[src/rtl/audio_pkg.sv]
// Shared constants for the audio sample FIFO slice.
// Default sample width, default depth and the level-counter width helper.
package audio_pkg;

   localparam int AUDIO_DATA_W         = 32;
   localparam int AUDIO_FIFO_DEPTH_DEF = 16;

   // Level must hold 0..DEPTH inclusive, hence one bit more than a pointer.
   function automatic int level_w(input int depth);
      return $clog2(depth) + 1;
   endfunction

   localparam int AUDIO_LEVEL_W = level_w(AUDIO_FIFO_DEPTH_DEF);

endpackage

[src/rtl/sync_edge_detect.sv]
// Two-flop synchroniser plus one edge flop; rise_o pulses one clk cycle per rise.
// Ports: clk, rst_n (async low), async_i (level), rise_o (pulse). Flops reset to 1.
module sync_edge_detect (
   input  logic clk,
   input  logic rst_n,
   input  logic async_i,
   output logic rise_o
);

   logic s1_q, s1_d;
   logic s2_q, s2_d;
   logic s3_q, s3_d;

   always_comb begin
      s1_d = async_i;
      s2_d = s1_q;
      s3_d = s2_q;
   end

   // Reset high so a strobe already high at release is not seen as a rise.
   always_ff @(posedge clk or negedge rst_n) begin
      if (!rst_n) begin
         s1_q <= 1'b1;
         s2_q <= 1'b1;
         s3_q <= 1'b1;
      end else begin
         s1_q <= s1_d;
         s2_q <= s2_d;
         s3_q <= s3_d;
      end
   end

   assign rise_o = s2_q && !s3_q;

endmodule

[src/rtl/audio_sample_fifo.sv]
// Sample FIFO between bus/DMA writes and an I2S transmitter frame strobe.
// Ports: MasterCLK, Reset_n, WrData/WrValid/WrReady, SyncCLK, OutputData,
// Level, Underrun, UnderrunClr; Irq only when AUDIO_FIFO_IRQ_EN is defined.
module audio_sample_fifo
   import audio_pkg::*;
#(
   parameter int DEPTH     = AUDIO_FIFO_DEPTH_DEF,
   parameter int DATA_W    = AUDIO_DATA_W,
   parameter int IRQ_LEVEL = DEPTH / 2
) (
   input  logic              MasterCLK,
   input  logic              Reset_n,
   input  logic [DATA_W-1:0] WrData,
   input  logic              WrValid,
   output logic              WrReady,
   input  logic              SyncCLK,
   output logic [DATA_W-1:0] OutputData,
   output logic [$clog2(DEPTH):0] Level,
   output logic              Underrun,
   input  logic              UnderrunClr
`ifdef AUDIO_FIFO_IRQ_EN
  ,output logic              Irq
`endif
);

   localparam int PW = $clog2(DEPTH);
   localparam int LW = level_w(DEPTH);

   if (DEPTH < 4 || DEPTH > 256 || (DEPTH & (DEPTH - 1)) != 0 ||
       IRQ_LEVEL < 0 || IRQ_LEVEL > DEPTH) begin : g_bad_cfg
      $error("audio_sample_fifo: bad DEPTH or IRQ_LEVEL");
   end

   logic [PW-1:0]     wr_ptr_q, wr_ptr_d;
   logic [PW-1:0]     rd_ptr_q, rd_ptr_d;
   logic [LW-1:0]     level_q, level_d;
   logic [DATA_W-1:0] out_q, out_d;
   logic              underrun_q, underrun_d;
   logic              pop, empty, not_full, wr_en, rd_en;
   logic [DATA_W-1:0] mem_q [DEPTH];

   sync_edge_detect u_sync (
      .clk    (MasterCLK),
      .rst_n  (Reset_n),
      .async_i(SyncCLK),
      .rise_o (pop)
   );

   assign empty    = (level_q == '0);
   assign not_full = (level_q < LW'(DEPTH));
   assign wr_en    = WrValid && not_full;
   assign rd_en    = pop && !empty;

   always_comb begin
      wr_ptr_d   = wr_ptr_q;
      rd_ptr_d   = rd_ptr_q;
      level_d    = level_q;
      out_d      = out_q;
      underrun_d = underrun_q;
      if (wr_en) wr_ptr_d = wr_ptr_q + PW'(1);
      // An empty pop outputs silence; a write in the same cycle still lands.
      if (pop) begin
         if (empty) begin
            out_d = '0;
         end else begin
            out_d    = mem_q[rd_ptr_q];
            rd_ptr_d = rd_ptr_q + PW'(1);
         end
      end
      // Set after clear so a coincident underrun is never lost.
      if (UnderrunClr) underrun_d = 1'b0;
      if (pop && empty) underrun_d = 1'b1;
      unique case ({wr_en, rd_en})
         2'b10:   level_d = level_q + LW'(1);
         2'b01:   level_d = level_q - LW'(1);
         default: level_d = level_q;
      endcase
   end

   always_ff @(posedge MasterCLK or negedge Reset_n) begin
      if (!Reset_n) begin
         wr_ptr_q   <= '0;
         rd_ptr_q   <= '0;
         level_q    <= '0;
         out_q      <= '0;
         underrun_q <= 1'b0;
      end else begin
         wr_ptr_q   <= wr_ptr_d;
         rd_ptr_q   <= rd_ptr_d;
         level_q    <= level_d;
         out_q      <= out_d;
         underrun_q <= underrun_d;
      end
   end

   // Storage needs no reset: pointers and level define what is valid.
   always_ff @(posedge MasterCLK) begin
      if (wr_en) mem_q[wr_ptr_q] <= WrData;
   end

   assign WrReady    = not_full;
   assign OutputData = out_q;
   assign Level      = level_q;
   assign Underrun   = underrun_q;

`ifdef AUDIO_FIFO_IRQ_EN
   logic irq_q, irq_d;

   // Registered from the next level so Irq lines up with Level.
   assign irq_d = (level_d <= LW'(IRQ_LEVEL));

   always_ff @(posedge MasterCLK or negedge Reset_n) begin
      if (!Reset_n) irq_q <= 1'b0;
      else          irq_q <= irq_d;
   end

   assign Irq = irq_q;
`endif

endmodule

[config.mk]
export PLATFORM = asap7
export DESIGN_NAME = audio_sample_fifo
export DESIGN_NICKNAME = d
export VERILOG_FILES = /design/src/rtl/audio_pkg.sv /design/src/rtl/sync_edge_detect.sv /design/src/rtl/audio_sample_fifo.sv
export SDC_FILE = /design/constraint.sdc
export NUM_CORES = 1
export LEC_CHECK = 0
export BUFFER_PORTS_ARGS = -buffer_cell BUFx2_ASAP7_75t_R
export CORE_ASPECT_RATIO = 1.1
export CORE_MARGIN = 1
export CORE_UTILIZATION = 40
export CORNER = BC
export CTS_CLUSTER_SIZE = 10
export DETAILED_ROUTE_END_ITERATION = 6
export PLACE_DENSITY = 0.68
export SLEW_MARGIN = 20
export SYNTH_ARGS = -nofsm -noshare
export SYNTH_HDL_FRONTEND = slang
export SYNTH_SLANG_ARGS = --single-unit
[constraint.sdc]
# times in ps, capacitances in fF
create_clock -name MasterCLK -period 300 [get_ports MasterCLK]
set_input_delay 90 -clock MasterCLK [delete_from_list [all_inputs] [get_ports MasterCLK]]
set_output_delay 90 -clock MasterCLK [all_outputs]
set_load 2 [all_outputs]
==> flow_summary.json, run 1 <==
{
  "outcome": "finished clean",
  "remaining_drc_errors": 0,
  "post-route-period-util_pct": 92.7,
  "die_h_um": 33.7,
  "clkLatencyLatePin_ps": 75,
  "ios": 76,
  "cts_made_buffers": 66,
  "cp_cell_sequence": "BUFx24, OA211x2, OR4x1, AO222x2",
  "max-slew-margin-rel_pct": 46.8,
  "drt-m2-wl_um": 3130,
  "crit_path_max_incr_delay_ps": 71,
  "ctsHoldBuffers": 0,
  "cts_setup_buffers": 0,
  "setup_violations": 0,
  "reg2reg_slack_ps": 22,
  "worstMarginPinSlew_ps": 170,
  "final_util_pct": 43.7,
  "cts.htree.levels": 3,
  "netlist_area_um2": 365,
  "r2r_cells": 4,
  "clk_pin_slew_ps": 9,
  "max_cap_viol_count": 0,
  "grt_use_total_pct": 8.72,
  "drt.antenna.violating_nets": 0,
  "hold_viol_final": 0,
  "yosysMostFrequentCell": "NOR2x1",
  "cts_max_path_buffers": 3,
  "clock_skew_ps": 8.31,
  "yosysSeqAreaShare_pct": 46.0,
  "fin_crit_ps": 278,
  "syn_to_final_growth_pct": 7.76,
  "wl_um": 7660,
  "grt_pass1_wl_um": 11500,
  "highest_layer": "M5",
  "crit_fanout": 112,
  "grt_max_degree": 113,
  "p_leak_nw": 249,
  "row_count": 116,
  "synth_top_area_share_pct": 41.0,
  "worst_ep_arrival_time_ps": 342,
  "ys_seq_elements": 561,
  "rsz0062_at_grt": "false",
  "drtIter0Drc": 574,
  "required_ps": 364,
  "routabilityCongestion": 0.551,
  "synth_area_leaders": "DFFHQNx1, NOR2x1, AO21x1",
  "cts_sinks": 561,
  "routed-wl-m4_um": 629,
  "clock.fmax_mhz": 3600,
  "cp_slowest_cell": "DFFASRHQNx1",
  "critPathLaunchType": "flip-flop",
  "path_delay_family": "compound AO/OA/AOI/OAI gates",
  "synthAdderAreaFrac_pct": 0.112,
  "core_um2": 900,
  "portBuffers": 75,
  "setup.worst_path.class": "flip-flop to flip-flop",
  "placed_area_um2": 368,
  "yosysWarnings": 1,
  "wl_per_cell_um": 2.42,
  "yosysTopAreaCell": "DFFHQNx1",
  "synth_comb_area_leader": "compound AO/OA/AOI/OAI gates",
  "antenna_cells": 0,
  "syn_inst": 2812,
  "whs_ps": 16.9,
  "routed-wl-m3_um": 3720,
  "synthSimpleGateAreaFrac_pct": 21.6,
  "crit_buf_inv": 1,
  "maxSlewViolCount": 0,
  "min_to": "u_sync.s1_q",
  "worstHoldPathType": "input port to flip-flop",
  "power_density_nw_per_um2": 33300,
  "syn_area_per_cell_um2": 0.130,
  "cts_tree": "done",
  "die_area_um2": 1040,
  "die_w_um": 30.8,
  "synth_top_flop_cell": "DFFHQNx1",
  "initial_core_util_pct": 40.5,
  "synthTopCellsByCount": "NOR2x1, AO21x1, DFFHQNx1",
  "clockRootBuffer": "BUFx8",
  "grt_pass1_vias": 20461,
  "ctsResizeCount": 0,
  "r2r-start": "rd_ptr_q[0]",
  "synthArstFlopShare_pct": 8.73,
  "worstHoldStart": "SyncCLK",
  "num_vias": 23367,
  "first_pass_iters": 4,
  "synthXorXnorAreaFrac_pct": 0.396,
  "via_per_inst": 7.39,
  "worstHoldPathCells": 1,
  "drive_above_1_share_pct": 20.4,
  "postLayoutCellArea_um2": 393,
  "r2r-end": "OutputData[12]",
  "layout.nets": 2878,
  "synth_compound_area_share_pct": 22.3,
  "critPathCaptureType": "flip-flop",
  "yosysUniqueCellTypes": 30,
  "hpwlAfterDp_um": 4610,
  "fin_setup_tns_ps": 0,
  "peakVddDrop_mv": 12.5,
  "overflow": 0
}
-- final cells by class --
class                      count  area, um2
sequential                   561        168
clock buffer                  96       22.8
inverter                     308       13.6
multi-input combinational   1703        162
timing repair buffer         150       14.4
clock inverter                 5       1.66
tap                          291       8.49
tie                           49       2.14
fill                        4327        507
-- power by group --
part	switching, mW	leakage [nW]	internal [mW]
Sequential	0.730	71.2	4.59
Combinational	2.03	155	2.41
Clock	1.25	23.0	2.09
-- registers in the layout (all words and copies together), names as in the netlist --
name         flops
rd_ptr_q         4
Underrun         1
wr_ptr_q         4
Level            5
u_sync.s3_q      1
OutputData      32
u_sync.s1_q      1
mem_q          512
u_sync.s2_q      1
-- worst register-to-register path, stage delays in order (launching register included) --
cell and delay [ps]:
DFFASRHQNx1 71, BUFx24 40, OA211x2 97, OR4x1 30
AO222x2 30
-- stage by stage --
stage	worst slack, ps	cells	power, mW
finish	22.0	3163	13.1
global route	13.9	3163	13.5
CTS	37.1	3163	13.1
detailed placement	24.4	3062	9.82
global placement	22.7	3062	9.80
floorplan	21.3	2860	9.41
-- layout by cell type, fill, tap and decap left out, drive strengths merged --
| cell type | netlist | layout |
|---|---|---|
| AND2 | 20 | 20 |
| AND3 | 12 | 12 |
| AND4 | 3 | 3 |
| AND5 | 2 | 2 |
| AO21 | 512 | 512 |
| AO221 | 1 | 1 |
| AO222 | 32 | 32 |
| AO32 | 1 | 1 |
| BUF | 239 | 246 |
| CKINVDC | 0 | 4 |
| DFFASRHQN | 49 | 49 |
| DFFHQN | 512 | 512 |
| FA | 2 | 2 |
| INV | 308 | 309 |
| NAND2 | 262 | 262 |
| NOR2 | 519 | 519 |
| NOR3 | 1 | 1 |
| OA21 | 6 | 6 |
| OA211 | 256 | 256 |
| OR3 | 1 | 1 |
| OR4 | 64 | 64 |
| TIEHI | 1 | 49 |
| XNOR2 | 9 | 9 |
-- cell families after synthesis --
logic type,Yosys count
buf+inv,547
compound gates,808
flops,561
simple gates,884
xor+xnor,9
fa+ha+maj,2
other cells,1
-- metal layers --
metal,up-vias,track usage [%]
M1,9239,-
M2,12986,20.6
M3,1004,17.8
M4,138,1.89
M5,0,2.11
M6,0,0
M7,-,0
-- worst max path at each step --
stage,from,endpoint,cells past startpoint
finish,rd_ptr_q[0],OutputData[12],4
detailed placement,WrValid,Level[3],9
CTS,Level[2],Level[3],9
global placement,WrValid,Level[3],9
floorplan,Level[4],Level[3],9
global route,rd_ptr_q[0],OutputData[12],4
(Power assumes the default switching activity.)
==> inputs of run 2 (changes only) <==
Settings changed: BUFFER_PORTS_ARGS -buffer_cell BUFx2_ASAP7_75t_R to default, DONT_BUFFER_PORTS from default to 1, PLACE_DENSITY 0.68 to 0.67.
Clock period 300 ps to 350 ps, I/O delays scaled along.
==> run 2 against run 1 <==
  * Total power down 16%
  * Wire length up 0.50%
  * Clock skew up 1.5 ps
  * Global-route usage about the same
  * Via count down 0.74%
  * Flip-flop and latch count unchanged
  * Clock power down 16%
  * Hold slack worse by 3.9 ps
  * Die area unchanged
  * Maximum frequency down 4.9%
  * Count of clock-buffer cells in the layout down 4
==> flow_summary.json, run 2 (synthesis results as in run 1) <==
{
  "layout.nets": 2790,
  "critPathCaptureType": "flip-flop",
  "rsz0062_at_grt": "false",
  "cts.htree.levels": 3,
  "clock.fmax_mhz": 3420,
  "die_w_um": 30.8,
  "peakVddDrop_mv": 9.33,
  "grt_use_total_pct": 8.71,
  "max_cap_viol_count": 0,
  "drive_above_1_share_pct": 17.8,
  "post-route-period-util_pct": 83.5,
  "final_cell_mix": "NOR2x1, AO21x1, DFFHQNx1, INVx1, NAND2x1",
  "grt_max_degree": 97,
  "portBuffers": 0,
  "clock_skew_ps": 9.85,
  "drtIter0Drc": 592,
  "crit_fanout": 48,
  "p_leak_nw": 244,
  "fillCellCount": 4133,
  "die_area_um2": 1040,
  "regMostFlops": "mem_q",
  "cts_sinks": 561,
  "maxSlewViolCount": 0,
  "antenna_cells": 0,
  "fin_crit_ps": 292,
  "wl_per_cell_um": 2.51,
  "core_um2": 900,
  "fin_setup_tns_ps": 0,
  "fin_cells": 3073,
  "worst_ep_arrival_time_ps": 357,
  "num_vias": 23194,
  "overflow": 0,
  "initial_core_util_pct": 40.5,
  "dp.cells": 2974,
  "routed-wl-m3_um": 3710,
  "remaining_drc_errors": 0,
  "outcome": "finished clean",
  "cts_setup_buffers": 0,
  "hpwlAfterDp_um": 4690,
  "layout_commonest_cell": "NOR2x1",
  "power_density_nw_per_um2": 28600,
  "ctsResizeCount": 0,
  "grt_pass1_vias": 21051,
  "ctsHoldBuffers": 0,
  "routed-wl-m4_um": 771,
  "row_count": 116,
  "setup_violations": 0,
  "clk_pin_slew_ps": 10,
  "drt-m2-wl_um": 3020,
  "setup.worst_path.class": "flip-flop to flip-flop",
  "worstMarginPinSlew_ps": 199,
  "routabilityCongestion": 0.558,
  "wl_um": 7700,
  "clockRootBuffer": "BUFx8",
  "clkLatencyLatePin_ps": 77,
  "critPathLaunchType": "flip-flop",
  "max-slew-margin-rel_pct": 37.7,
  "grt_pass1_wl_um": 11600,
  "cts_made_buffers": 66,
  "final_util_pct": 42.8,
  "cts_max_path_buffers": 3,
  "syn_to_final_growth_pct": 5.59,
  "r2r_cells": 5,
  "via_per_inst": 7.55,
  "die_h_um": 33.7,
  "first_pass_iters": 4,
  "cts_tree": "done",
  "hold_viol_final": 0,
  "required_ps": 415,
  "ios": 76,
  "drt.antenna.violating_nets": 0,
  "worstHoldPathType": "input port to asynchronous set/reset pin",
  "largest_reg_flops": 512
}
-- run 2: cell types whose count changed in the layout (fill, tap and decap cells not counted), sizes merged --
cell	delta
BUF	-92
CKINVDC	-1
INV	+3
-- run 2: layer usage --
layer / track usage [%] / vias to the layer above / part of all wire (%)
M7: 0 / - / 0
M6: 0 / 0 / 0
M5: 2.02 / 0 / 2.5
M4: 2.81 / 174 / 10
M3: 17.8 / 1129 / 48
M2: 19.7 / 12831 / 39
M1: - / 9060 / -
-- run 2: report_power, final --
part / leakage, nW / switching, mW / internal (mW)
Combinational: 150 / 1.70 / 1.96
Clock: 22.4 / 1.06 / 1.74
Sequential: 71.2 / 0.628 / 3.93
Total: 244 / 3.39 / 7.63
-- run 2: final cells by class --
type,instances,area [um2],share of cell area (%)
clock inverters,7,1.66,0.432
clock buffers,92,22.0,5.72
repair buffers,62,7.23,1.88
flip-flops and latches,561,168,43.6
tie cells,49,2.14,0.557
well taps,291,8.49,2.20
inverters,308,13.6,3.53
multi-input cells,1703,162,42.1
-- run 2: through the flow --
stage,power [mW],cell area [um2],worst slack [ps],hold WS (ps)
finish,11.0,385,57.8,13.0
global route,11.3,385,51.9,6.85
CTS,11.0,385,70.1,7.39
detailed placement,8.27,361,64.8,32.3
global placement,8.23,361,68.7,31.9
floorplan,8.07,367,71.3,30.8
-- run 2: worst paths after layout --
kind / end / slack [ps] / from
worst max-delay path: OutputData[16] / 58 / rd_ptr_q[1]
worst min-delay path: Level[1] / 13 / Reset_n
worst max register to register: OutputData[16] / 58 / rd_ptr_q[1]
worst min register to register: u_sync.s2_q / 32 / u_sync.s1_q
max in group asynchronous: u_sync.s3_q / 303 / Reset_n
min in group MasterCLK: u_sync.s1_q / 15 / SyncCLK
-- run 2: worst max-delay path, cell delays in order (launching register included) --
cell and delay [ps]:
DFFASRHQNx1 61, BUFx3 38, AND2x4 35, OA211x2 56, OR4x1 28, AO222x2 31
==> inputs of run 3 (changes only) <==
Clock period 350 ps to 280 ps, I/O delays scaled along.
==> run 3 against run 2 <==
  * Critical path depth is 4 higher
  * Count of clock-buffer cells in the layout is 9 higher
  * Via count is 0.97% higher
  * Critical path type unchanged
  * Critical endpoint is now Level[3]
  * Largest power group unchanged
==> flow_summary.json, run 3 (synthesis results as in run 1) <==
{
  "cts.htree.levels": 3,
  "postLayoutCellArea_um2": 389,
  "finalWorstSetupSlack_ps": 16.7,
  "min_to": "u_sync.s1_q",
  "layout.nets": 2817,
  "fin_crit_ps": 263,
  "clkLatencyLatePin_ps": 74,
  "remaining_drc_errors": 0,
  "p_leak_nw": 248,
  "drtIter0Drc": 674,
  "drt.antenna.violating_nets": 0,
  "rsz0062_at_grt": "false",
  "antenna_cells": 0,
  "worstHoldPathType": "input port to flip-flop",
  "largest_reg_flops": 512,
  "r2r-end": "Level[3]",
  "worstHoldStart": "SyncCLK",
  "clockRootBuffer": "BUFx8",
  "power_density_nw_per_um2": 35800,
  "peakVddDrop_mv": 16.2,
  "core_um2": 900,
  "ios": 76,
  "worstHoldPathCells": 1,
  "clk_pin_slew_ps": 9,
  "outcome": "finished clean",
  "routabilityCongestion": 0.577,
  "max_cap_viol_count": 0,
  "ctsResizeCount": 0,
  "wl_per_cell_um": 2.55,
  "syn_to_final_growth_pct": 6.61,
  "die_h_um": 33.7,
  "row_count": 116,
  "drive_above_1_share_pct": 18.7,
  "placed_area_um2": 364,
  "first_pass_iters": 4,
  "switching_share_pct": 30.2,
  "clockPowerShare_pct": 25.7,
  "r2r_cells": 9,
  "worst_ep_arrival_time_ps": 321,
  "r2r-start": "Level[0]",
  "cts_made_buffers": 66,
  "fin_setup_tns_ps": 0,
  "critPathLaunchType": "flip-flop",
  "num_vias": 23418,
  "clock_skew_ps": 6.47,
  "layout_commonest_cell": "NOR2x1",
  "via_per_inst": 7.54,
  "regMostFlops": "mem_q",
  "drt-m2-wl_um": 3070,
  "portBuffers": 0,
  "maxSlewViolCount": 0,
  "routed-wl-m4_um": 805,
  "die_area_um2": 1040,
  "fin_cells": 3104,
  "critPathCaptureType": "flip-flop",
  "overflow": 0,
  "cts_sinks": 561,
  "whs_ps": 13.1,
  "dp_slack_ps": 20.4,
  "grt_pass1_vias": 21687,
  "power.internal_mw": 9.71,
  "final_cell_mix": "NOR2x1, AO21x1, DFFHQNx1, INVx1, NAND2x1",
  "clock.fmax_mhz": 3800,
  "routed-wl-m3_um": 3870,
  "hold_viol_final": 0,
  "cts_tree": "done",
  "setup_violations": 0,
  "grt_pass1_wl_um": 11900,
  "cts_max_path_buffers": 3,
  "initial_core_util_pct": 40.5,
  "grt_max_degree": 131,
  "seqPwrFrac_pct": 41.0,
  "worstMarginPinSlew_ps": 221,
  "hpwlAfterDp_um": 4820,
  "die_w_um": 30.8,
  "crit_fanout": 3,
  "required_ps": 338,
  "dp.cells": 2999,
  "p_comb_share_pct": 33.3,
  "max-slew-margin-rel_pct": 31.0,
  "reg2reg_slack_ps": 17,
  "wl_um": 7920,
  "setup.worst_path.class": "flip-flop to flip-flop",
  "switching_power_mw": 4.21,
  "post-route-period-util_pct": 94.0,
  "grt_use_total_pct": 8.98
}
-- run 3: cell types whose count changed in the layout (fill, tap and decap cells not counted) --
cell,change
BUFx3,+14
BUFx16f,+4
BUFx2,+7
CKINVDCx12,-2
INVx8,-3
BUFx6f,+10
BUFx24,+1
-- run 3: power groups by stage --
stage,combinational (mW),clock (mW),sequential [mW]
after floorplan,4.41,0,5.67
after global placement,4.56,0,5.77
after detailed placement,4.61,0,5.78
after CTS,4.63,3.59,5.71
after global routing,4.83,3.69,5.76
final,4.64,3.57,5.71
-- run 3: stage by stage --
stage,util [%],power (mW)
after CTS,43.2,13.9
after floorplan,-,10.1
final,43.2,13.9
after detailed placement,40.5,10.4
after global routing,43.2,14.3
after global placement,40.5,10.3
-- run 3: critical path: stages (launching register included) --
cell and delay [ps]:
DFFASRHQNx1 47, AND5x1 36, NOR3x1 17, AND2x2 23, FAx1 20, INVx1 19
FAx1 29, AND3x1 24, AO21x1 13, XNOR2x2 21
-- run 3: layer usage --
| metal | vias to the layer above | share of wire [%] | global-route usage (%) |
|---|---|---|---|
| M1 | 9118 | - | - |
| M2 | 12886 | 39 | 20.2 |
| M3 | 1235 | 49 | 18.7 |
| M4 | 173 | 10 | 2.84 |
| M5 | 4 | 2.3 | 1.96 |
| M6 | 2 | 0 | 0 |
| M7 | - | 0 | 0 |
-- run 3: what timing repair did --
item,4_1_cts,5_1_grt
setup buffers,0,0
hold buffers,2,0
endpoints found under the hold margin,50,0
-- run 3: area by class of cell --
| type | instances | area [um2] |
|---|---|---|
| sequential | 561 | 168 |
| tie | 49 | 2.14 |
| inverter | 308 | 13.6 |
| timing repair buffer | 89 | 10.5 |
| tap | 291 | 8.49 |
| clock buffer | 101 | 23.6 |
| clock inverter | 2 | 0.467 |
| multi-input combinational | 1703 | 162 |
| fill | 4053 | 511 |
-- run 3: worst max path at each step --
stage | start | end | cells after the start
2_1_floorplan | Level[4] | Level[3] | 9
3_3_place_gp | Level[0] | Level[3] | 9
3_5_place_dp | Level[0] | Level[3] | 9
4_1_cts | Level[0] | Level[3] | 9
5_1_grt | Level[0] | Level[3] | 9
6_report | Level[0] | Level[3] | 9
